This run uses the IHP SG13G2 PDK with a modified .lib file. The gates' delay, capacitance and power values were changed, so the results differ from those of the original IHP SG13G2. The other PDK files (.lef, .gds, wire RC) are unchanged.

**config.mk**
```make
export PLATFORM = ihp-sg13g2
export DESIGN_NAME = systolic_ctrl_flat
export DESIGN_NICKNAME = d
export VERILOG_FILES = /design/src/rtl/systolic_ctrl_if.sv /design/src/rtl/systolic_ctrl.sv /design/src/flat_wrapper.sv
export SDC_FILE = /design/constraint.sdc
export NUM_CORES = 1
export LEC_CHECK = 0
export ABC_CLOCK_PERIOD_IN_PS = 1700
export BUFFER_PORTS_ARGS = -buffer_cell sg13g2_buf_2
export CORE_MARGIN = 22
export CORE_UTILIZATION = 46
export CTS_BUF_LIST = sg13g2_buf_8
export DETAILED_ROUTE_END_ITERATION = 12
export LIB_FILES = /design/modified/sg13g2_stdcell_typ_1p20V_25C.lib
export PLACE_DENSITY = 0.79
export RECOVER_POWER = 25
export SYNTH_ARGS = -nofsm -noshare
export SYNTH_HDL_FRONTEND = slang
export SYNTH_SLANG_ARGS = --single-unit
```
**constraint.sdc**
```tcl
create_clock -name clk -period 1.7 [get_ports clk]
set_input_delay 0.085 -clock clk [delete_from_list [all_inputs] [get_ports clk]]
set_output_delay 0.085 -clock clk [all_outputs]
set_load 0.005 [all_outputs]
```
**src/rtl/systolic_ctrl_if.sv**
```systemverilog
// Control, status and buffer-port bundle between systolic_ctrl and its surroundings.
// The reuse_weights input exists only when SYSTOLIC_CTRL_WREUSE_EN is defined.
interface systolic_ctrl_if #(
  parameter int unsigned N  = 4,
  parameter int unsigned MW = 8
);
  localparam int unsigned AW = $clog2(N);

  logic              start;
  logic [MW-1:0]     num_vectors;
  logic              busy;
  logic              done;
  logic              weight_rd_en;
  logic [AW-1:0]     weight_rd_addr;
  logic [N-1:0]      weight_en;
  logic              act_rd_en;
  logic [MW-1:0]     act_rd_addr;
  logic [N*32-1:0]   act_rd_data;
  logic [N*32-1:0]   act_west;
  logic              compute;
  logic [N-1:0]      out_col_valid;
`ifdef SYSTOLIC_CTRL_WREUSE_EN
  logic              reuse_weights;

  modport slave (
    input  start, num_vectors, reuse_weights, act_rd_data,
    output busy, done, weight_rd_en, weight_rd_addr, weight_en, act_rd_en, act_rd_addr,
           act_west, compute, out_col_valid
  );
  modport master (
    output start, num_vectors, reuse_weights, act_rd_data,
    input  busy, done, weight_rd_en, weight_rd_addr, weight_en, act_rd_en, act_rd_addr,
           act_west, compute, out_col_valid
  );
`else
  modport slave (
    input  start, num_vectors, act_rd_data,
    output busy, done, weight_rd_en, weight_rd_addr, weight_en, act_rd_en, act_rd_addr,
           act_west, compute, out_col_valid
  );
  modport master (
    output start, num_vectors, act_rd_data,
    input  busy, done, weight_rd_en, weight_rd_addr, weight_en, act_rd_en, act_rd_addr,
           act_west, compute, out_col_valid
  );
`endif
endinterface

```
**src/rtl/systolic_ctrl.sv**
```systemverilog
// Sequencer for an NxN weight-stationary systolic array: weight load, skewed activation
// streaming, drain and south-edge valid flags. SYSTOLIC_CTRL_WREUSE_EN enables weight reuse.
module systolic_ctrl #(
  parameter int unsigned N  = 4,
  parameter int unsigned MW = 8
) (
  input logic            clk,
  input logic            rst_n,
  systolic_ctrl_if.slave ctl_io
);
  localparam int unsigned AW   = $clog2(N);
  localparam int unsigned CntW = (MW > $clog2(2 * N)) ? MW : $clog2(2 * N);

  typedef enum logic [2:0] {StIdle, StLoadW, StStream, StDrain, StDone} state_e;

  state_e          state_q, state_d;
  logic [CntW-1:0] cnt_q, cnt_d;
  logic [MW-1:0]   num_q, num_d;
  // Bits 0..N-1 gate the skewed lanes, bits N..2N-1 are the south-edge column valids.
  logic [2*N-1:0]  vld_q;
  logic            skip_load;

`ifdef SYSTOLIC_CTRL_WREUSE_EN
  logic loaded_q, loaded_d;
  assign skip_load = ctl_io.reuse_weights & loaded_q;
`else
  assign skip_load = 1'b0;
`endif

  always_comb begin
    state_d                = state_q;
    cnt_d                  = cnt_q;
    num_d                  = num_q;
    ctl_io.busy            = (state_q != StIdle);
    ctl_io.done            = 1'b0;
    ctl_io.weight_rd_en    = 1'b0;
    ctl_io.weight_rd_addr  = '0;
    ctl_io.weight_en       = '0;
    ctl_io.act_rd_en       = 1'b0;
    ctl_io.act_rd_addr     = '0;
    ctl_io.compute         = 1'b0;
`ifdef SYSTOLIC_CTRL_WREUSE_EN
    loaded_d               = loaded_q;
`endif
    unique case (state_q)
      StIdle: begin
        if (ctl_io.start) begin
          num_d = ctl_io.num_vectors;
          cnt_d = '0;
          if (!skip_load)                       state_d = StLoadW;
          else if (ctl_io.num_vectors == '0)    state_d = StDone;
          else                                  state_d = StStream;
        end
      end
      StLoadW: begin
        // Row i is read in step i and latched into the PEs one step later.
        if (cnt_q < CntW'(N)) begin
          ctl_io.weight_rd_en   = 1'b1;
          ctl_io.weight_rd_addr = cnt_q[AW-1:0];
        end
        for (int r = 0; r < N; r++) ctl_io.weight_en[r] = (cnt_q == CntW'(r + 1));
        if (cnt_q == CntW'(N)) begin
          cnt_d   = '0;
          state_d = (num_q == '0) ? StDone : StStream;
`ifdef SYSTOLIC_CTRL_WREUSE_EN
          loaded_d = 1'b1;
`endif
        end else begin
          cnt_d = cnt_q + CntW'(1);
        end
      end
      StStream: begin
        ctl_io.act_rd_en   = 1'b1;
        ctl_io.act_rd_addr = cnt_q[MW-1:0];
        ctl_io.compute     = 1'b1;
        if (cnt_q == CntW'(num_q) - CntW'(1)) begin
          cnt_d   = '0;
          state_d = StDrain;
        end else begin
          cnt_d = cnt_q + CntW'(1);
        end
      end
      StDrain: begin
        ctl_io.compute = 1'b1;
        if (cnt_q == CntW'(2 * N - 1)) begin
          cnt_d   = '0;
          state_d = StDone;
        end else begin
          cnt_d = cnt_q + CntW'(1);
        end
      end
      StDone: begin
        ctl_io.done = 1'b1;
        state_d     = StIdle;
      end
      default: state_d = StIdle;
    endcase
  end

  always_ff @(posedge clk or negedge rst_n) begin
    if (!rst_n) begin
      state_q  <= StIdle;
      cnt_q    <= '0;
      num_q    <= '0;
      vld_q    <= '0;
`ifdef SYSTOLIC_CTRL_WREUSE_EN
      loaded_q <= 1'b0;
`endif
    end else begin
      state_q  <= state_d;
      cnt_q    <= cnt_d;
      num_q    <= num_d;
      vld_q    <= {vld_q[2*N-2:0], ctl_io.act_rd_en};
`ifdef SYSTOLIC_CTRL_WREUSE_EN
      loaded_q <= loaded_d;
`endif
    end
  end

  assign ctl_io.out_col_valid = vld_q[2*N-1:N];
  assign ctl_io.act_west[31:0] = vld_q[0] ? ctl_io.act_rd_data[31:0] : 32'd0;

  // Lane r is delayed by r registers; bubbles are forced to zero by the valid token.
  for (genvar r = 1; r < N; r++) begin : g_lane
    logic [31:0] pipe_q [r];

    always_ff @(posedge clk or negedge rst_n) begin
      if (!rst_n) begin
        for (int s = 0; s < r; s++) pipe_q[s] <= '0;
      end else begin
        pipe_q[0] <= ctl_io.act_rd_data[32*r +: 32];
        for (int s = 1; s < r; s++) pipe_q[s] <= pipe_q[s-1];
      end
    end

    assign ctl_io.act_west[32*r +: 32] = vld_q[r] ? pipe_q[r-1] : 32'd0;
  end
endmodule

```
**src/flat_wrapper.sv**
```systemverilog
// flat-port wrapper written by rule: the top's interface ports become plain ports
module systolic_ctrl_flat 
#(
  parameter int unsigned N  = 4,
  parameter int unsigned MW = 8
)
  (clk, rst_n, ctl_io_start, ctl_io_num_vectors, ctl_io_act_rd_data, ctl_io_busy, ctl_io_done, ctl_io_weight_rd_en, ctl_io_weight_rd_addr, ctl_io_weight_en, ctl_io_act_rd_en, ctl_io_act_rd_addr, ctl_io_act_west, ctl_io_compute, ctl_io_out_col_valid);
  systolic_ctrl_if #(.N(N), .MW(MW)) ctl_io_i ();
  input logic clk;
  input logic rst_n;
  input wire logic [$bits(ctl_io_i.start)-1:0] ctl_io_start;
  input wire logic [$bits(ctl_io_i.num_vectors)-1:0] ctl_io_num_vectors;
  input wire logic [$bits(ctl_io_i.act_rd_data)-1:0] ctl_io_act_rd_data;
  output wire logic [$bits(ctl_io_i.busy)-1:0] ctl_io_busy;
  output wire logic [$bits(ctl_io_i.done)-1:0] ctl_io_done;
  output wire logic [$bits(ctl_io_i.weight_rd_en)-1:0] ctl_io_weight_rd_en;
  output wire logic [$bits(ctl_io_i.weight_rd_addr)-1:0] ctl_io_weight_rd_addr;
  output wire logic [$bits(ctl_io_i.weight_en)-1:0] ctl_io_weight_en;
  output wire logic [$bits(ctl_io_i.act_rd_en)-1:0] ctl_io_act_rd_en;
  output wire logic [$bits(ctl_io_i.act_rd_addr)-1:0] ctl_io_act_rd_addr;
  output wire logic [$bits(ctl_io_i.act_west)-1:0] ctl_io_act_west;
  output wire logic [$bits(ctl_io_i.compute)-1:0] ctl_io_compute;
  output wire logic [$bits(ctl_io_i.out_col_valid)-1:0] ctl_io_out_col_valid;
  assign ctl_io_i.start = ctl_io_start;
  assign ctl_io_i.num_vectors = ctl_io_num_vectors;
  assign ctl_io_i.act_rd_data = ctl_io_act_rd_data;
  assign ctl_io_busy = ctl_io_i.busy;
  assign ctl_io_done = ctl_io_i.done;
  assign ctl_io_weight_rd_en = ctl_io_i.weight_rd_en;
  assign ctl_io_weight_rd_addr = ctl_io_i.weight_rd_addr;
  assign ctl_io_weight_en = ctl_io_i.weight_en;
  assign ctl_io_act_rd_en = ctl_io_i.act_rd_en;
  assign ctl_io_act_rd_addr = ctl_io_i.act_rd_addr;
  assign ctl_io_act_west = ctl_io_i.act_west;
  assign ctl_io_compute = ctl_io_i.compute;
  assign ctl_io_out_col_valid = ctl_io_i.out_col_valid;
  systolic_ctrl #(.N(N), .MW(MW)) u_core (.clk(clk), .rst_n(rst_n), .ctl_io(ctl_io_i));
endmodule
```
**ihp-sg13g2_excerpts/config.mk**
```make
# Excerpt of ihp-sg13g2/config.mk
# A value set with ?= is a default, which the design's own settings replace.
export DONT_USE_CELLS += \
sg13g2_lgcp_1 \
sg13g2_sighold \
sg13g2_slgcp_1 \
sg13g2_dfrbp_2
export IO_PLACER_V ?= Metal2
export IO_PLACER_H ?= Metal3
export CORE_MARGIN ?= 17.5
export PLACE_DENSITY ?= 0.65
export MIN_ROUTING_LAYER    ?= Metal2
export MAX_ROUTING_LAYER    ?= Metal5
```
**ihp-sg13g2_excerpts/tech.lef**
```lef
# Excerpt of ihp-sg13g2/lef/sg13g2_tech.lef
LAYER Metal2
  TYPE ROUTING ;
  DIRECTION VERTICAL ;
  PITCH 0.48 ;
  WIDTH 0.20 ;
END Metal2
LAYER Metal3
  TYPE ROUTING ;
  DIRECTION HORIZONTAL ;
  PITCH 0.42 ;
  WIDTH 0.20 ;
END Metal3
LAYER Metal4
  TYPE ROUTING ;
  DIRECTION VERTICAL ;
  PITCH 0.48 ;
  WIDTH 0.20 ;
END Metal4
LAYER Metal5
  TYPE ROUTING ;
  DIRECTION HORIZONTAL ;
  PITCH 0.42 ;
  WIDTH 0.20 ;
END Metal5
# Excerpt of ihp-sg13g2/lef/sg13g2_stdcell.lef
SITE CoreSite
  CLASS CORE ;
  SIZE 0.48 BY 3.78 ;
END CoreSite
```
**ihp-sg13g2_excerpts/setRC.tcl**
```tcl
# Excerpt of ihp-sg13g2/setRC.tcl
# Resistance in kohm and capacitance in pF, per um of wire. Final timing uses extracted values instead.
set_layer_rc -layer Metal2 -resistance 2.53519E-03 -capacitance 1.69121E-04
set_layer_rc -layer Metal3 -resistance 1.54329E-03 -capacitance 1.82832E-04
set_layer_rc -layer Metal4 -resistance 6.31424E-04 -capacitance 1.66454E-04
set_layer_rc -layer Metal5 -resistance 6.84051E-04 -capacitance 8.57431E-05
set_wire_rc -signal -resistance 2.07259E-03 -capacitance 1.73072E-04
set_wire_rc -clock -resistance 2.48603E-03 -capacitance 1.44812E-04
```
**ihp-sg13g2_excerpts/modified/cells.lib**
```liberty
/* modified .lib: these are not the original PDK's values */
/* Excerpt of the modified library that the flow read. Cells: for some kinds of gate, the type with
   the most total area after synthesis of the first run. Some cells of the worst setup path after
   synthesis of the first run are included. Delay tables are given for some arcs of that path, cut
   to the rows and columns near its slews and loads. Where several tables fit an arc's edges, the
   slowest sets its delay; tables that set no delay on this path are left out. Further tables are
   examples, with their first few index points only. Everything else is left out. */
/* /design/modified/sg13g2_stdcell_typ_1p20V_25C.lib (modified) */
library (sg13g2_stdcell_typ_1p20V_25C) {
  delay_model : table_lookup;
  capacitive_load_unit (1,pf);
  leakage_power_unit : "1pW";
  time_unit : "1ns";
  voltage_unit : "1V";
  nom_voltage : 1.2;
  power_lut_template (POWER_7x7ds1) {
    variable_1 : input_transition_time;
    variable_2 : total_output_net_capacitance;
  }
  lu_table_template (TIMING_DELAY_7x7ds1) {
    variable_1 : input_net_transition;
    variable_2 : total_output_net_capacitance;
  }
  power_lut_template (passive_POWER_7x1ds1) {
    variable_1 : input_transition_time;
  }
  cell (sg13g2_a221oi_1) {
    area : 14.5152;
    cell_leakage_power : 159.435;
    pin (Y) {
      direction : "output";
      function : "!((A1*A2)+(B1*B2)+C1)";
      max_capacitance : 0.3;
      timing () {
        related_pin : "B2";
        timing_sense : negative_unate;
        timing_type : combinational;
        when : "(A1 * !A2 * B1 * !C1)";
        cell_rise (TIMING_DELAY_7x7ds1) {
          index_1 ("0.0186, 0.0966");
          index_2 ("0.001, 0.0234");
          values ( \
            "0.106263, 0.303831", \
            "0.134904, 0.334214" \
          );
        }
      }
    }
    pin (A1) {
      direction : "input";
      capacitance : 0.00326321;
      rise_capacitance : 0.00323537;
      fall_capacitance : 0.00329104;
    }
    pin (A2) {
      direction : "input";
      capacitance : 0.00330272;
      rise_capacitance : 0.00335584;
      fall_capacitance : 0.00324961;
    }
    pin (B1) {
      direction : "input";
      capacitance : 0.00321698;
      rise_capacitance : 0.00320783;
      fall_capacitance : 0.00322614;
    }
    pin (B2) {
      direction : "input";
      capacitance : 0.00332265;
      rise_capacitance : 0.00339378;
      fall_capacitance : 0.00325153;
    }
    pin (C1) {
      direction : "input";
      capacitance : 0.00314149;
      rise_capacitance : 0.00322671;
      fall_capacitance : 0.00305627;
    }
  }
  cell (sg13g2_and2_1) {
    area : 9.072;
    cell_leakage_power : 122.473;
    pin (X) {
      direction : "output";
      function : "(A*B)";
      max_capacitance : 0.3;
      timing () {
        related_pin : "A";
        timing_sense : positive_unate;
        timing_type : combinational;
        cell_rise (TIMING_DELAY_7x7ds1) {
          index_1 ("0.0186, 0.0966, 0.174");
          index_2 ("0.001, 0.0234");
          values ( \
            "0.0841978, 0.171554", \
            "0.125079, 0.213671", \
            "0.151906, 0.241548" \
          );
        }
      }
      internal_power () {
        related_pin : "B";
        rise_power (POWER_7x7ds1) {
          index_1 ("0.0186, 0.0966");
          index_2 ("0.001, 0.0234");
          values ( \
            "0.0126346, 0.0132853", \
            "0.012236, 0.0128185" \
          );
        }
      }
    }
    pin (A) {
      direction : "input";
      capacitance : 0.00277139;
      rise_capacitance : 0.00277336;
      fall_capacitance : 0.00276941;
    }
    pin (B) {
      direction : "input";
      capacitance : 0.00276437;
      rise_capacitance : 0.00282256;
      fall_capacitance : 0.00270619;
    }
  }
  cell (sg13g2_buf_1) {
    area : 7.2576;
    cell_leakage_power : 114.73;
    pin (X) {
      direction : "output";
      function : "A";
      max_capacitance : 0.3;
      timing () {
        related_pin : "A";
        timing_sense : positive_unate;
        timing_type : combinational;
        cell_rise (TIMING_DELAY_7x7ds1) {
          index_1 ("0.0186, 0.0966, 0.174");
          index_2 ("0.001, 0.0234, 0.039");
          values ( \
            "0.0472159, 0.109549, 0.150946", \
            "0.0788256, 0.141767, 0.183231", \
            "0.0985986, 0.16224, 0.203626" \
          );
        }
      }
      internal_power () {
        related_pin : "A";
        rise_power (POWER_7x7ds1) {
          index_1 ("0.0186, 0.0966, 0.174");
          index_2 ("0.001, 0.0234");
          values ( \
            "0.00828591, 0.00888041", \
            "0.00789242, 0.00837971", \
            "0.00794751, 0.00830498" \
          );
        }
      }
    }
    pin (A) {
      direction : "input";
      capacitance : 0.00210495;
      rise_capacitance : 0.00213224;
      fall_capacitance : 0.00207767;
    }
  }
  cell (sg13g2_dfrbpq_1) {
    area : 48.9888;
    cell_leakage_power : 673.881;
    pin (Q) {
      direction : "output";
      function : "IQ";
      max_capacitance : 0.3;
      timing () {
        related_pin : "CLK";
        timing_sense : non_unate;
        timing_type : rising_edge;
        cell_fall (TIMING_DELAY_7x7ds1) {
          index_1 ("0.0186, 0.0966");
          index_2 ("0.0234, 0.039");
          values ( \
            "0.347136, 0.404593", \
            "0.409776, 0.467461" \
          );
        }
      }
    }
    pin (CLK) {
      direction : "input";
      capacitance : 0.00329592;
      rise_capacitance : 0.00353353;
      fall_capacitance : 0.00301871;
      internal_power () {
        rise_power (passive_POWER_7x1ds1) {
          index_1 ("0.0186, 0.0966, 0.174");
          values ( \
            "0.0134771, 0.0130058, 0.013038" \
          );
        }
      }
    }
    pin (D) {
      direction : "input";
      capacitance : 0.00168935;
      rise_capacitance : 0.00167734;
      fall_capacitance : 0.00170137;
    }
    pin (RESET_B) {
      direction : "input";
      capacitance : 0.00605313;
      rise_capacitance : 0.00606494;
      fall_capacitance : 0.00604327;
    }
    ff (IQ,IQN) {
      clear : "RESET_B'";
      clocked_on : "CLK";
      next_state : "D";
    }
  }
  cell (sg13g2_inv_1) {
    area : 5.4432;
    cell_leakage_power : 52.2927;
    pin (Y) {
      direction : "output";
      function : "!(A)";
      max_capacitance : 0.3;
      timing () {
        related_pin : "A";
        timing_sense : negative_unate;
        timing_type : combinational;
        cell_rise (TIMING_DELAY_7x7ds1) {
          index_1 ("0.0186, 0.0966, 0.174");
          index_2 ("0.001, 0.0234, 0.039");
          values ( \
            "0.0213873, 0.0882928, 0.133262", \
            "0.0414267, 0.132474, 0.179236", \
            "0.0514377, 0.167471, 0.219686" \
          );
        }
      }
    }
    pin (A) {
      direction : "input";
      capacitance : 0.00260938;
      rise_capacitance : 0.00265647;
      fall_capacitance : 0.0025623;
    }
  }
  cell (sg13g2_mux2_1) {
    area : 18.144;
    cell_leakage_power : 172.437;
    pin (X) {
      direction : "output";
      function : "(!S*A0)+(S*A1)";
      max_capacitance : 0.3;
      timing () {
        related_pin : "A0";
        timing_sense : positive_unate;
        timing_type : combinational;
        cell_rise (TIMING_DELAY_7x7ds1) {
          index_1 ("0.0186, 0.0966, 0.174");
          index_2 ("0.001, 0.0234");
          values ( \
            "0.0769849, 0.1458", \
            "0.111591, 0.18073", \
            "0.13514, 0.20515" \
          );
        }
      }
    }
    pin (A0) {
      direction : "input";
      capacitance : 0.00297519;
      rise_capacitance : 0.00302062;
      fall_capacitance : 0.00292975;
    }
    pin (A1) {
      direction : "input";
      capacitance : 0.00308653;
      rise_capacitance : 0.00313178;
      fall_capacitance : 0.00304128;
    }
    pin (S) {
      direction : "input";
      capacitance : 0.00540383;
      rise_capacitance : 0.00545335;
      fall_capacitance : 0.00535431;
    }
  }
  cell (sg13g2_nand2_1) {
    area : 7.2576;
    cell_leakage_power : 95.8698;
    pin (Y) {
      direction : "output";
      function : "!(A*B)";
      max_capacitance : 0.3;
      timing () {
        related_pin : "A";
        timing_sense : negative_unate;
        timing_type : combinational;
        cell_rise (TIMING_DELAY_7x7ds1) {
          index_1 ("0.0186, 0.0966");
          index_2 ("0.001, 0.0234");
          values ( \
            "0.0331683, 0.126816", \
            "0.0638102, 0.189089" \
          );
        }
      }
    }
    pin (A) {
      direction : "input";
      capacitance : 0.00314566;
      rise_capacitance : 0.00319113;
      fall_capacitance : 0.0031002;
    }
    pin (B) {
      direction : "input";
      capacitance : 0.00324615;
      rise_capacitance : 0.00337467;
      fall_capacitance : 0.00311762;
    }
  }
  cell (sg13g2_nor2_1) {
    area : 7.2576;
    cell_leakage_power : 83.7527;
    pin (Y) {
      direction : "output";
      function : "!(A+B)";
      max_capacitance : 0.3;
    }
    pin (A) {
      direction : "input";
      capacitance : 0.00261498;
      rise_capacitance : 0.00259047;
      fall_capacitance : 0.00263949;
    }
    pin (B) {
      direction : "input";
      capacitance : 0.00251039;
      rise_capacitance : 0.00257378;
      fall_capacitance : 0.00244699;
    }
  }
  cell (sg13g2_nor4_2) {
    area : 21.7728;
    pin (Y) {
      direction : "output";
      function : "!(A+B+C+D)";
      max_capacitance : 0.6;
      timing () {
        related_pin : "A";
        timing_sense : negative_unate;
        timing_type : combinational;
        cell_rise (TIMING_DELAY_7x7ds1) {
          index_1 ("0.0186, 0.0966, 0.174");
          index_2 ("0.001, 0.0468");
          values ( \
            "0.123436, 0.428587", \
            "0.151693, 0.457453", \
            "0.170179, 0.479136" \
          );
        }
      }
    }
    pin (A) {
      direction : "input";
      capacitance : 0.00495264;
      rise_capacitance : 0.00489542;
      fall_capacitance : 0.00500984;
    }
    pin (B) {
      direction : "input";
      capacitance : 0.00491676;
      rise_capacitance : 0.00490184;
      fall_capacitance : 0.00493167;
    }
    pin (C) {
      direction : "input";
      capacitance : 0.00487797;
      rise_capacitance : 0.00490213;
      fall_capacitance : 0.00485381;
    }
    pin (D) {
      direction : "input";
      capacitance : 0.00475921;
      rise_capacitance : 0.00491806;
      fall_capacitance : 0.00460036;
    }
  }
  cell (sg13g2_o21ai_1) {
    area : 9.072;
    cell_leakage_power : 138.038;
    pin (Y) {
      direction : "output";
      function : "!((A1+A2)*B1)";
      max_capacitance : 0.3;
      timing () {
        related_pin : "B1";
        timing_sense : negative_unate;
        timing_type : combinational;
        when : "(!A1 * A2)";
        cell_fall (TIMING_DELAY_7x7ds1) {
          index_1 ("0.0186, 0.0966, 0.174, 0.3294");
          index_2 ("0.001, 0.0234");
          values ( \
            "0.0506839, 0.208199", \
            "0.085189, 0.273742", \
            "0.103512, 0.329772", \
            "0.126954, 0.416172" \
          );
        }
      }
    }
    pin (A1) {
      direction : "input";
      capacitance : 0.00374242;
      rise_capacitance : 0.00384524;
      fall_capacitance : 0.0036396;
    }
    pin (A2) {
      direction : "input";
      capacitance : 0.00370807;
      rise_capacitance : 0.00391557;
      fall_capacitance : 0.00350056;
    }
    pin (B1) {
      direction : "input";
      capacitance : 0.00356269;
      rise_capacitance : 0.00366258;
      fall_capacitance : 0.0034628;
    }
  }
  cell (sg13g2_or2_1) {
    area : 9.072;
    cell_leakage_power : 111.448;
    pin (X) {
      direction : "output";
      function : "(A+B)";
      max_capacitance : 0.3;
    }
    pin (A) {
      direction : "input";
      capacitance : 0.00281437;
      rise_capacitance : 0.0028036;
      fall_capacitance : 0.00282514;
    }
    pin (B) {
      direction : "input";
      capacitance : 0.00261872;
      rise_capacitance : 0.00267781;
      fall_capacitance : 0.00255961;
    }
  }
  cell (sg13g2_or4_1) {
    area : 14.5152;
    pin (X) {
      direction : "output";
      function : "(A+B+C+D)";
      max_capacitance : 0.3;
      timing () {
        related_pin : "A";
        timing_sense : positive_unate;
        timing_type : combinational;
        cell_fall (TIMING_DELAY_7x7ds1) {
          index_1 ("0.0966, 0.174");
          index_2 ("0.001, 0.0234, 0.039");
          values ( \
            "0.20401, 0.287478, 0.327588", \
            "0.222143, 0.306212, 0.345985" \
          );
        }
      }
    }
    pin (A) {
      direction : "input";
      capacitance : 0.00295015;
      rise_capacitance : 0.00296516;
      fall_capacitance : 0.00293514;
    }
    pin (B) {
      direction : "input";
      capacitance : 0.00284675;
      rise_capacitance : 0.00288676;
      fall_capacitance : 0.00280675;
    }
    pin (C) {
      direction : "input";
      capacitance : 0.0028094;
      rise_capacitance : 0.00286752;
      fall_capacitance : 0.0027513;
    }
    pin (D) {
      direction : "input";
      capacitance : 0.00271581;
      rise_capacitance : 0.00283469;
      fall_capacitance : 0.00259693;
    }
  }
  cell (sg13g2_xnor2_1) {
    area : 14.5152;
    cell_leakage_power : 132.442;
    pin (Y) {
      direction : "output";
      function : "!(A^B)";
      max_capacitance : 0.3;
      timing () {
        related_pin : "B";
        timing_sense : positive_unate;
        timing_type : combinational;
        when : "A";
        cell_rise (TIMING_DELAY_7x7ds1) {
          index_1 ("0.174, 0.3294, 0.6408");
          index_2 ("0.001, 0.0234");
          values ( \
            "0.158183, 0.248175", \
            "0.197383, 0.290622", \
            "0.251975, 0.353924" \
          );
        }
      }
    }
    pin (A) {
      direction : "input";
      capacitance : 0.00522826;
      rise_capacitance : 0.00525913;
      fall_capacitance : 0.0051974;
    }
    pin (B) {
      direction : "input";
      capacitance : 0.00473213;
      rise_capacitance : 0.00475194;
      fall_capacitance : 0.00471232;
    }
  }
}
```
Results with the modified .lib:
Yosys cells after proc, flatten, opt, wreduce, memory -nomap -nowiden
Cells that the tools add are included.

word-level totals
  ROM bits = 0
  flip-flop bits (word level) = 219
  memories = 0
  output and inout bits = 151
  logic and storage cells = 59
  memory bits (writable) = 0
  bits in latches = 0
  input bits = 139

operators by class
  multipliers = 0
  eq/ne operators = 14
  mux-type cells = 24
  div/mod/pow operators = 0
  shift operators = 0
  add/sub/neg operators = 2
  reduce and logical (&&, ||, !) cells = 8
  bitwise operators = 0
  $lt $le $gt $ge = 1

operators by type and width
  operator             count
  $mux 32              4
  $mux 8               5
  $pmux 8 s4           1
  $eq 8x2->1 const B   2
  $eq 8x3->1 const B   2
  $mux 3               5
  $pmux 3 s4           1
  $add 8x1->8 const B  1
  $eq 8x1->1 const B   1
  $eq 8x8->1           1
  $logic_not 8->1      1
  $lt 8x3->1 const B   1
  $sub 8x1->8 const B  1
  $eq 3x2->1 const B   2
  $ne 2x1->1 const B   3
  $mux 1               5
  $mux 2               2
  $mux 4               1
  $reduce_and 2->1     2
  $reduce_and 4->1     1
  $reduce_bool 4->1    1
  $eq 3x1->1 const B   1
  $eq 3x3->1 const B   1
  $logic_not 3->1      1
  other kinds (3)      3

Longest topological paths before layout
Gate-level depths: netlist of the first run.

  word-level depth = 4
  depth in mapped cells = 7
  gate-level depth less buffers = 6

Worst setup path after synthesis of the first run
Ideal clock, no wire load.

  path kind = reg2reg
  start point = register u_core.num_q[1]
  end point = register u_core.cnt_q[4]
  buffers on the path = 0
  period minus slack after synthesis = 1.627 ns
  arrival = 1.382 ns
  path slack = 0.073 ns
  stages on the path, launching flop included = 7
  data required time = 1.455 ns
  library setup time = 0.245 ns
  path through = dfrbpq_1 -> nor4_2 -> xnor2_1 -> a221oi_1 -> or4_1 -> a221oi_1 -> o21ai_1

on the way
  cells in the longest elaborated chain, start to end = 4

RTL lines
  item                    line                  text
  from (decl)             systolic_ctrl.sv:18   logic [MW-1:0] num_q, num_d;
  from (signal assigned)  systolic_ctrl.sv:112  num_q <= num_d;
  $sub 8x1->8             systolic_ctrl.sv:76   if (cnt_q == CntW'(num_q) - CntW'(1)) begin
  $eq 8x8->1              systolic_ctrl.sv:76
  $mux 8                  systolic_ctrl.sv:76
  $pmux 8 s4              systolic_ctrl.sv:45   unique case (state_q)
  to (signal assigned)    systolic_ctrl.sv:111  cnt_q <= cnt_d;
  to (decl)               systolic_ctrl.sv:17   logic [CntW-1:0] cnt_q, cnt_d;

Every way passes these cells.
A chain may end at the register's enable or synchronous reset.

Worst setup path after layout of the first run
  start point = register u_core.cnt_q[3]
  end point = register u_core.state_q[0]

on the way
  cells in the longest elaborated chain, start to end = 3
  elaborated cells between the ends (all ways) = 7
  those cells by class = eq/ne (6); reduce/logical (1)

RTL lines
  item                                line                  text
  $eq 8x3->1 (tied with other cells)  systolic_ctrl.sv:85   if (cnt_q == CntW'(2 * N - 1)) begin
  $ne 2x1->1 (no line)                --
  $reduce_and 4->1 (no line) *        --
  to (signal assigned)                systolic_ctrl.sv:102  state_q <= StIdle;
  to (signal assigned)                systolic_ctrl.sv:110  state_q <= state_d;
  to (decl)                           systolic_ctrl.sv:16   state_e state_q, state_d;

Mark *: on every way between the ends. The rest lies on a longest branch, timed or not.

Use of the excerpt's cells after synthesis of the first run
instances and area
  library cell      count  area (sq um)
  dfrbpq_1          219    10728.5
  and2_1            143    1297.3
  buf_1             21     152.4
  mux2_1            8      145.2
  a221oi_1          8      116.1
  nor2_1            16     116.1
  nand2_1           12     87.1
  xnor2_1           5      72.6
  or2_1             7      63.5
  inv_1             8      43.5
  or4_1             2      29.0
  o21ai_1           3      27.2
  nor4_2            1      21.8
  other types (17)  61     687.7
  total             514    13588.0

Worst setup path after synthesis of the first run, arc by arc
Ideal clock, no wire load.

start of the path
  path kind = reg2reg
  clock arrival at the launching flip-flop = 0.0000 ns

arcs
  library cell  arc     transitions  slew at the input (ns)  load capacitance (pF)  cell delay (ns)  arrival at the output (ns)
  dfrbpq_1      CLK->Q  rise->fall   0.0000                  0.0235                 0.3326           0.3326
  nor4_2        A->Y    fall->rise   0.1311                  0.0106                 0.2240           0.5566
  xnor2_1       B->Y    rise->rise   0.1743                  0.0032                 0.1671           0.7237
  a221oi_1      B1->Y   rise->fall   0.1076                  0.0165                 0.1532           0.8769
  or4_1         A->X    fall->fall   0.1406                  0.0131                 0.2598           1.1367
  a221oi_1      B2->Y   fall->rise   0.0716                  0.0037                 0.1494           1.2860
  o21ai_1       B1->Y   rise->fall   0.1163                  0.0017                 0.0960           1.3821

at the end point
  arrival = 1.3821 ns
  data required time = 1.4552 ns
  path slack = 0.0731 ns

Results with the modified .lib:
==> out/summary.txt, run 1 <==
Synth area leaders - dfrbpq_1, and2_1, buf_1
Initial drt markers - 258
Detailed Route WL - 30,660 um
Final Cycle Share - 96.63%
Yosys cell types - 30
Die W - 215.9 um
Outcome - complete, no violations
GRT Residual Overflow - 0
Post-DRT Antenna Nets - 0
FP Rows - 45
Metal4 Usage GRT - 0.2038%
P per Cell Area - 832.2 nW/um^2
GRT Max-Usage Layer - Metal2
Max-cap violations - 0
LEAKAGE - 877.8 nW
CP endpoint kind - flip-flop
Mapped Cells - 514
Peak Freq - 608.8 MHz
Vias per inst - 5.306
R2R depth - 8
Die area - 46,600 um^2
Die Span Y - 215.9 um
Max Root-Sink Buffers - 3
Clk_skew - 8.847 ps
Clk Latency, worst-skew pair - 240 ps
DRT Pass-1 Iters - 4
Register area share after synthesis - 78.96%
Tightest Pin Transition - 310.7 ps
NetSw - 2.765 mW
Tap cell count - 0
Share of cells above drive strength 1 - 32.97%
N_diodes - 0
Int Pwr - 13.10 mW
FF+latch count, synth - 219
Synthesis-to-layout area growth - 40.27%
Share of the synthesized area in the top cell type - 78.96%
Core Box Area - 29,150 um^2
Gp weighted congestion - 0.6514
Power, Total - 15.86 mW
H-Tree Depth - 2
Relative slew slack - 87.61%
Max-fanout violation count - 0
Syn. warnings - 1
Worst vdd ir - 9.864 mV
PortBufs - 289
Final nets - 1,144
Clock group share of total power - 21.1%
Number of CTS-inserted buffers - 33
Pre-CTS setup slack - 78.85 ps
Tot GR Track Use - 8.497%
Yosys top cell by area - dfrbpq_1
Slew Viols, Final - 0
Root Driver - buf_8
Worst setup margin - 57.36 ps
Boundary Pins - 290
Reg clk slew, reported paths - 30 ps
Vias in the first global route - 5,521
RSZ-0062 raised after global routing - true
Initial antenna violation count - 0
Syn Nets - 653
Residual DRC - 0
Largest net degree at the start of global routing - 9
CTS tree - built
Hold/Removal Path Class - in2reg
Data required time of the worst path - 1760 ps
GR Util Metal2 - 22.03%
Mapped Area - 13,590 um^2
Setup Viol. Count Final - 0
CP arrival - 1700 ps
Min Clock Period, post-route - 1643 ps
Hpwl dp - 22,060 um
Metal3 Resource Use GR - 12.83%
Setup CP Type - reg2reg
Synthesized area per cell - 26.44 um^2
Sw Ratio - 17.43%
Startpoint types - flip-flop
Per-cell routed wire length - 30.54 um
Crit Path Max Fanout - 6
Combinational power share - 20.8%
First-pass GRT wire length - 43,790 um
Clock sink count - 219
Sequential Power Share - 58.2%
Hold Crit Depth - 2
Initial Util - 46.62%
Final Hold Viols - 0
Via Count - 5,327
-- area by class of cell --
cell class	instances	area, um^2
Fill cell	1241	10090
Clock inverter	1	18.14
Inverter	9	50.80
Sequential cell	219	10740
Multi-Input combinational cell	260	2591
Clock buffer	33	778.4
Timing Repair Buffer	482	4886
-- Yosys cell counts --
library cell and number:
a21o_1 4, a21oi_1 6, a21oi_2 1, a221oi_1 8
and2_1 143, and4_1 4, buf_1 21, buf_2 2
buf_8 3, dfrbpq_1 219, inv_1 8, inv_2 1
mux2_1 8, nand2_1 12, nand2_2 1, nand2b_1 3
nand3_1 3, nand3b_1 1, nand4_1 1, nor2_1 16
nor2b_1 6, nor3_1 12, nor4_1 7, nor4_2 1
o21ai_1 3, or2_1 7, or3_1 1, or4_1 2
xnor2_1 5, xor2_1 5
-- timing repair --
action | CTS | global route
setup buffers | 0 | 12
pin swaps | 0 | 10
resized for setup | 1 | 10
endpoints found under the setup margin | 2 | 8
endpoints found under the hold margin | 96 | 0
hold buffers | 96 | 0
-- cells in the final DEF, fill, tap and decap left out, types with 3 or more instances in the layout --
cell type	netlist	final
nor2_1	16	16
and4_1	4	4
nand2_1	12	11
mux2_1	8	8
inv_1	8	8
and2_1	143	142
a221oi_1	8	8
nor2b_1	6	6
xor2_1	5	5
nor3_1	12	11
nand2b_1	3	3
dfrbpq_1	219	215
buf_2	2	285
or2_1	7	7
a21o_1	4	4
buf_1	21	101
nor4_1	7	6
nand3_1	3	3
o21ai_1	3	3
dfrbpq_2	0	4
buf_8	3	33
a21oi_1	6	6
xnor2_1	5	5
dlygate4sd3_1	0	96
-- power groups by stage --
stage | Clock [mW] | Sequential [mW] | Combinational, mW
after global routing | 3.58 | 9.26 | 3.53
after global placement | 0 | 9.26 | 2.93
after CTS | 3.39 | 9.21 | 3.18
after detailed placement | 0 | 9.28 | 2.96
final | 3.34 | 9.23 | 3.29
after floorplan | 0 | 9.21 | 1.59
-- worst max-delay path: stages, from the launching register on --
cell and delay, ps:
dfrbpq_1 390, xnor2_1 190, buf_1 90, nor4_1 160, a221oi_1 90, or4_1 230, buf_1 90, a21oi_2 120
or2_1 100
-- worst paths after layout --
| check | startpoint | slack, ps | end |
|---|---|---|---|
| worst max-delay path | u_core.cnt_q[3]$_DFFE_PN0P_ | 60 | u_core.state_q[0]$_DFFE_PN0P_ |
| worst min-delay path | ctl_io_num_vectors[7] | 60 | u_core.num_q[7]$_DFFE_PN0P_ |
| worst max register to register | u_core.cnt_q[3]$_DFFE_PN0P_ | 60 | u_core.state_q[0]$_DFFE_PN0P_ |
| worst min register to register | u_core.g_lane[2].pipe_q[41]$_DFF_PN0_ | 330 | u_core.g_lane[2].pipe_q[9]$_DFF_PN0_ |
| max in group asynchronous | rst_n | 760 | u_core.g_lane[3].pipe_q[61]$_DFF_PN0_ |
| min in group asynchronous | rst_n | 400 | u_core.g_lane[3].pipe_q[31]$_DFF_PN0_ |
-- per-stage QoR --
stage | utilization, % | cells | instance area (um^2) | hold WS (ps) | setup TNS (ps)
finish | 65.39 | 1004 | 19060 | 55.39 | 0
global route | 65.39 | 1004 | 19060 | 30.89 | -9.713
CTS | 65.09 | 992 | 18970 | 38.86 | 0
detailed placement | 56.94 | 862 | 16600 | 198.1 | 0
global placement | 56.94 | 862 | 16600 | 197.8 | 0
floorplan | - | 514 | 13590 | 138.5 | 0
-- layer usage --
| metal | part of all wire, % | wire, um | up-vias |
|---|---|---|---|
| Metal1 | - | - | 2831 |
| Metal2 | 55 | 16860 | 2391 |
| Metal3 | 42 | 13010 | 105 |
| Metal4 | 2.6 | 786 | 0 |
| Metal5 | 0 | 0 | - |
-- flip-flops by register name (all words and copies together), names as in the netlist --
register	flops
u_core.num_q	8
u_core.state_q	3
u_core.g_lane.pipe_q	192
u_core.cnt_q	8
u_core.vld_q	8
-- logic make-up after synthesis --
group | Yosys count | synth area share [%]
compound gates | 22 | 1.936
flops | 219 | 78.96
mux | 8 | 1.068
simple gates | 220 | 14.82
buf+inv | 35 | 2.150
xor+xnor | 10 | 1.068
No activity file was read; power rests on OpenSTA's default activity.
==> run 2: changes to the inputs <==
- PLACE_DENSITY: 0.79 -> 0.9
Results with the modified .lib:
==> run 2 against run 1 <==
Maximum frequency fell by 2.5%; critical path depth fell by 1; worst setup slack got worse by 42 ps; final area fell by 0.18%; count of clock-buffer cells in the layout did not move; sequential share of layout area rose by 0.11 points; flip-flop and latch count did not move; total power barely moved; final cell count fell by 0.60%; sequential power barely moved; wire length rose by 5.2%; largest cell class unchanged.
==> out/summary.txt, run 2 (same netlist as run 1, synthesis figures left out) <==
Synthesis-to-layout area growth - 40.02%
Residual DRC - 0 (unchanged)
PortBufs - 289 (unchanged)
Buf/Inv on CP - 1 (-1)
Die Span Y - 215.9 um (unchanged)
HP Start - ctl_io_num_vectors[2]
Flop2flop setup slack - 20 ps (-40 ps)
Setup CP Type - reg2reg
Fin area - 19,030 um^2 (-0.18%)
Slowest stage delay, CP - 370 ps (-20 ps)
FP Rows - 45 (unchanged)
Combinational power share - 20.7% (about the same)
Post-layout util - 65.27% (-0.12 points)
First-pass GRT wire length - 45,370 um (+3.6%)
Max-cap violations - 0 (unchanged)
Int Pwr - 13.06 mW (-0.26%)
CTS tree - built
Data required time of the worst path - 1750 ps (about the same)
Hold Crit Depth - 2 (unchanged)
Hold/Removal Path Class - in2reg
Detailed Route WL - 32,270 um (+5.2%)
Most common cell after layout, fill and taps aside - buf_2
Gp weighted congestion - 0.6548 (+0.52%)
Via Count - 5,525 (+3.7%)
Clk_skew - 7.036 ps (-1.810 ps)
CP endpoint kind - flip-flop
Post-DRT Antenna Nets - 0 (unchanged)
Relative slew slack - 85.48% (-2.1 points)
Crit-path cells - xnor2_1 -> nor2b_1 -> a221oi_1 -> nor3_1 -> buf_1 -> a221oi_1 -> a21o_1
Critical path's most frequent cell - a221oi_1
Startpoint types - flip-flop
Worst setup margin - 15.41 ps (-41.95 ps)
NetSw - 2.813 mW (+1.7%)
Clk Latency, worst-skew pair - 250 ps (about the same)
Slowest-stage cell, CP - dfrbpq_1
Vias in the first global route - 5,641 (+2.2%)
Share of cells above drive strength 1 - 33.07% (+0.098 points)
Largest register FFs - 192 (unchanged)
Final Hold Viols - 0 (unchanged)
Tot GR Track Use - 8.924% (+0.43 points)
Clock group share of total power - 21.1% (about the same)
Initial antenna violation count - 0 (unchanged)
Reg2Reg Capture Point - u_core.cnt_q[2]$_DFFE_PN0P_
DP Area - 16,600 um^2 (about the same)
Initial Util - 46.62% (unchanged)
GRT Residual Overflow - 0 (unchanged)
Peak Freq - 593.6 MHz (-2.5%)
Reg clk slew, reported paths - 40 ps (about the same)
Tap cell count - 0 (unchanged)
Max-fanout violation count - 0 (unchanged)
Number of CTS-inserted buffers - 33 (unchanged)
H-Tree Depth - 2 (unchanged)
Initial drt markers - 309 (+20%)
Setup Viol. Count Final - 0 (unchanged)
Biggest register - u_core.g_lane.pipe_q
Min Clock Period, post-route - 1685 ps (+41.95 ps)
Per-cell routed wire length - 32.33 um (+5.9%)
LEAKAGE - 878.4 nW (about the same)
Largest net degree at the start of global routing - 9 (unchanged)
Most frequent cells in the layout - buf_2, dfrbpq_1, and2_1
Core Box Area - 29,150 um^2 (unchanged)
N_diodes - 0 (unchanged)
Hold Crit Endpoint - u_core.num_q[2]$_DFFE_PN0P_
R2R depth - 7 (-1)
Root Driver - buf_8
Critical path's top delay family - compound AO/OA/AOI/OAI gates
Final nets - 1,138 (-0.52%)
Pre-CTS setup slack - 47.32 ps (-31.53 ps)
Sw Ratio - 17.72% (+0.28 points)
Outcome - complete, no violations
Boundary Pins - 290 (unchanged)
Tightest Pin Transition - 364.2 ps (+53.48 ps)
Slew Viols, Final - 0 (unchanged)
CP arrival - 1740 ps (+40 ps)
DRT Pass-1 Iters - 4 (unchanged)
Worst vdd ir - 14.55 mV (+47%)
Die W - 215.9 um (unchanged)
Crit Path Max Fanout - 5 (-1)
Clock sink count - 219 (unchanged)
Fin Setup TNS - 0 ps (unchanged)
Vias per inst - 5.536 (+4.3%)
Final Cycle Share - 99.09% (+2.5 points)
RSZ-0062 raised after global routing - true
P per Cell Area - 834.4 nW/um^2 (+0.27%)
Reg-to-reg critical path startpoint - u_core.cnt_q[3]$_DFFE_PN0P_
Hpwl dp - 23,240 um (+5.3%)
Die area - 46,600 um^2 (unchanged)
Max Root-Sink Buffers - 3 (unchanged)
Sequential Power Share - 58.2% (about the same)
run 2: how the worst max path moves through the flow:
stage,start,cells after the start,endpoint
2_1_floorplan,u_core.num_q[1]$_DFFE_PN0P_,6,u_core.cnt_q[4]$_DFFE_PN0P_
3_3_place_gp,u_core.num_q[2]$_DFFE_PN0P_,6,u_core.cnt_q[4]$_DFFE_PN0P_
3_5_place_dp,u_core.num_q[2]$_DFFE_PN0P_,6,u_core.cnt_q[4]$_DFFE_PN0P_
4_1_cts,u_core.num_q[2]$_DFFE_PN0P_,7,u_core.cnt_q[2]$_DFFE_PN0P_
5_1_grt,u_core.cnt_q[1]$_DFFE_PN0P_,7,u_core.cnt_q[3]$_DFFE_PN0P_
6_report,u_core.cnt_q[3]$_DFFE_PN0P_,7,u_core.cnt_q[2]$_DFFE_PN0P_
run 2: cell type report:
class	instances	area (um^2)
Sequential cell	219	10740
Fill cell	1259	10120
Timing Repair Buffer	476	4835
Multi-Input combinational cell	260	2605
Clock buffer	33	778.4
Inverter	9	50.80
Clock inverter	1	18.14
run 2: timing repair:
action | 4_1_cts | 5_1_grt
gates resized for setup | 1 | 15
pin swaps | 0 | 8
setup buffers | 0 | 6
setup endpoints to repair | 3 | 11
endpoints found under the hold margin | 96 | 0
hold buffers | 96 | 0
run 2: metrics by stage:
step / std cells / total power, mW / hold slack (ps)
4_1_cts: 992 / 15.78 / 36.55
2_1_floorplan: 514 / 10.80 / 138.5
6_report: 998 / 15.88 / 55.47
5_1_grt: 998 / 16.36 / 31.91
3_3_place_gp: 861 / 12.14 / 198.1
3_5_place_dp: 862 / 12.24 / 198.2
run 2: per-layer routing:
metal	routed length, um	global-route usage, %	part of all wire, %
Metal5	8	0	0.025
Metal4	931	0.3105	2.9
Metal3	12830	12.36	40
Metal2	18500	24.48	57
run 2: power by group through the flow:
stage	clock, mW	combinational [mW]	sequential, mW
2_1_floorplan	0	1.59	9.21
3_3_place_gp	0	2.86	9.27
3_5_place_dp	0	2.94	9.30
4_1_cts	3.39	3.17	9.23
5_1_grt	3.58	3.52	9.26
6_report	3.36	3.29	9.23
==> run 3: changes to the inputs <==
- ABC_AREA: not set -> 1
- CORE_UTILIZATION: 46 -> 45
- CTS_CLUSTER_DIAMETER: not set -> 30
- PLACE_DENSITY: 0.9 -> 0.88
Results with the modified .lib:
==> run 3 against run 2 <==
The flow now finishes with violations (negative setup slack); final cell count increased by 7.6%; hold slack about the same; clock power up 85%; critical path depth rose by 7; combinational power is essentially flat; maximum frequency shrank 5.1%; synthesized cell count up 4.1%; flip-flop and latch count did not move; first-iteration DRC count up 3.2%; count of clock-buffer cells in the layout grew 36; synthesized area is 0.81% lower; critical endpoint is now u_core.state_q[2]$_DFFE_PN0P_.
==> out/summary.txt, run 3 <==
Reg clk slew, reported paths - 30 ps (about the same)
Most common cell after layout, fill and taps aside - buf_2
Max Root-Sink Buffers - 3 (unchanged)
Post-synthesis simple-gate area fraction - 15.40% (+0.58 points)
Boundary Pins - 290 (unchanged)
Post-DRT Antenna Nets - 0 (unchanged)
Detailed Route WL - 33,510 um (+3.8%)
Max-cap violations - 0 (unchanged)
Critical path's most frequent cell - nor2_2
LEAKAGE - 857.9 nW (-2.3%)
Clk Latency, worst-skew pair - 260 ps (about the same)
FP Rows - 45 (unchanged)
Largest register FFs - 192 (unchanged)
Relative slew slack - 86.39% (+0.92 points)
Initial antenna violation count - 0 (unchanged)
Startpoint types - flip-flop
Vias in the first global route - 5,747 (+1.9%)
Commonest cells post-synth - dfrbpq_1, nor2b_1, nor2_1, inv_1, buf_1
N_diodes - 0 (unchanged)
Post-synthesis compound-gate area fraction - 1.844% (-0.092 points)
Outcome - finished with violations
Mapped Cells - 535 (+4.1%)
Post-synthesis mux area share - 0.1346% (-0.93 points)
Failing checks - negative setup slack
Hpwl dp - 22,500 um (-3.2%)
Setup CP Type - reg2reg
Tightest Pin Transition - 341.2 ps (-23.00 ps)
Mapped Area - 13,480 um^2 (-0.81%)
Clock sink count - 219 (unchanged)
Clk_skew - 6.439 ps (-0.5968 ps)
Die area - 47,120 um^2 (+1.1%)
Most frequent cell after synthesis - dfrbpq_1
CTS tree - built
Most frequent cells in the layout - buf_2, dfrbpq_1, nor2b_1
Initial Util - 45.85% (-0.77 points)
Worst vdd ir - 8.654 mV (-41%)
Register area share after synthesis - 79.60% (+0.65 points)
Crit-path cells - nor2_2 -> inv_1 -> nor3_2 -> buf_2 -> a21oi_2 -> nor2_1 -> nor2_1 -> nor2_2 -> nand2_2 -> nor2_2 -> a21oi_2 -> buf_2 -> nor2b_2 -> and2_1
Data required time of the worst path - 1760 ps (about the same)
Die Span Y - 217.1 um (+0.55%)
Yosys cell types - 22 (-27%)
Setup Viol. Count Final - 10 (+10)
Synthesis-to-layout area growth - 49.17%
Max-fanout violation count - 0 (unchanged)
Root Driver - buf_8
H-Tree Depth - 3 (+1)
Tot GR Track Use - 9.149% (+0.23 points)
Primary FF master, synth - dfrbpq_1
Yosys top cell by area - dfrbpq_1
Residual DRC - 0 (unchanged)
Tap cell count - 0 (unchanged)
Peak Freq - 563.5 MHz (-5.1%)
Vias per inst - 5.248 (-5.2%)
DRT Pass-1 Iters - 4 (unchanged)
Via Count - 5,636 (+2.0%)
Pre-CTS setup slack - -19.39 ps (-66.72 ps)
Share of cells above drive strength 1 - 39.20% (+6.1 points)
Final Cycle Share - 104.4% (+5.3 points)
Largest net degree at the start of global routing - 9 (unchanged)
Syn. warnings - 1 (unchanged)
CP endpoint kind - flip-flop
Slowest-stage cell, CP - dfrbpq_2
Slew Viols, Final - 0 (unchanged)
GRT Residual Overflow - 0 (unchanged)
Final Hold Viols - 0 (unchanged)
Crit Path Max Fanout - 3 (-2)
Initial drt markers - 319 (+3.2%)
Hold WS - 55.78 ps (+0.3056 ps)
FF+latch count, synth - 219 (unchanged)
Number of CTS-inserted buffers - 54 (+64%)
PortBufs - 289 (unchanged)
Synth area leaders - dfrbpq_1, nor2b_1, nor2_1
Fill count - 1,191 (-5.4%)
Core Box Area - 29,390 um^2 (+0.84%)
Main combinational cell family by area after synthesis - simple AND/OR/NAND/NOR gates
Flop2flop setup slack - -70 ps (-90 ps)
Syn Nets - 674 (+3.2%)
Min Clock Period, post-route - 1775 ps (+90.01 ps)
Synthesized area per cell - 25.19 um^2 (-4.7%)
Share of the synthesized area in the top cell type - 79.60% (+0.65 points)
Die W - 217.1 um (+0.55%)
First-pass GRT wire length - 47,640 um (+5.0%)
RSZ-0062 raised after global routing - true
Per-cell routed wire length - 31.20 um (-3.5%)
Hold/Removal Path Class - in2reg
Slowest stage delay, CP - 320 ps (-50 ps)
CP arrival - 1830 ps (+90 ps)
XOR/XNOR Fraction of Synth Area - 0.5385% (-0.53 points)
Final nets - 1,179 (+3.6%)
Biggest register - u_core.g_lane.pipe_q
Gp weighted congestion - 0.6510 (-0.58%)
P per Cell Area - 929.2 nW/um^2 (+11%)
Worst setup margin - -74.59 ps (-90.01 ps)
[run 3: worst paths after layout]
kind,startpoint,end,cells after the start
max,u_core.num_q[0]$_DFFE_PN0P_,u_core.state_q[2]$_DFFE_PN0P_,14
min,ctl_io_num_vectors[1],u_core.num_q[1]$_DFFE_PN0P_,2
max reg2reg,u_core.num_q[0]$_DFFE_PN0P_,u_core.state_q[2]$_DFFE_PN0P_,14
min reg2reg,u_core.g_lane[3].pipe_q[76]$_DFF_PN0_,u_core.g_lane[3].pipe_q[44]$_DFF_PN0_,0
max in group asynchronous,rst_n,u_core.g_lane[1].pipe_q[16]$_DFF_PN0_,4
min in group asynchronous,rst_n,u_core.g_lane[3].pipe_q[14]$_DFF_PN0_,2
[run 3: what timing repair did]
action	4_1_cts	5_1_grt
resized for setup	13	12
pin swaps	8	9
hold buffers	96	0
endpoints found under the hold margin	96	0
setup buffers	12	7
setup endpoints to repair	13	17
[run 3: kinds of logic after synthesis]
| group | count (synthesis) |
|---|---|
| compound gates | 26 |
| flops | 219 |
| xor+xnor | 5 |
| simple gates | 230 |
| buf+inv | 54 |
| mux | 1 |
[run 3: critical path: cells and delay by family (launching register included)]
| family | cells | cell delay [ps] |
|---|---|---|
| AO/OA/AOI/OAI | 2 | 140 |
| AND/OR/NAND/NOR | 9 | 810 |
| flip-flops | 1 | 320 |
| buffers and inverters | 3 | 290 |
[run 3: per-stage QoR]
stage	util [%]	total power, mW	instances	TNS (ps)	area [um^2]
after detailed placement	56.02	12.04	869	-75.97	16470
after floorplan	-	10.54	535	0	13480
after global placement	56.02	11.97	869	0	16470
final	68.40	18.68	1074	-475.8	20100
after CTS	68.18	18.53	1067	0	20040
after global routing	68.40	19.26	1074	-1937	20100
[run 3: routing by layer]
| metal | GRT usage, % | wire [um] | vias to the layer above |
|---|---|---|---|
| Metal1 | - | - | 2894 |
| Metal3 | 13.16 | 13750 | 156 |
| Metal2 | 24.11 | 18450 | 2586 |
| Metal5 | 0 | 0 | - |
| Metal4 | 0.6623 | 1311 | 0 |
[run 3: area by class of cell]
type	instances	area (um^2)	share of cell area (%)
clock inverters	21	243.1	1.209
inverters	37	217.7	1.083
flip-flops and latches	219	10740	53.41
repair buffers	466	4783	23.79
clock buffers	69	1628	8.096
multi-input cells	262	2495	12.41
[run 3: report_power, final]
group / switching [mW] / internal [mW]
logic: 1.50 / 1.78
clock network: 1.74 / 4.46
registers: 0.162 / 9.04
total: 3.40 / 15.3
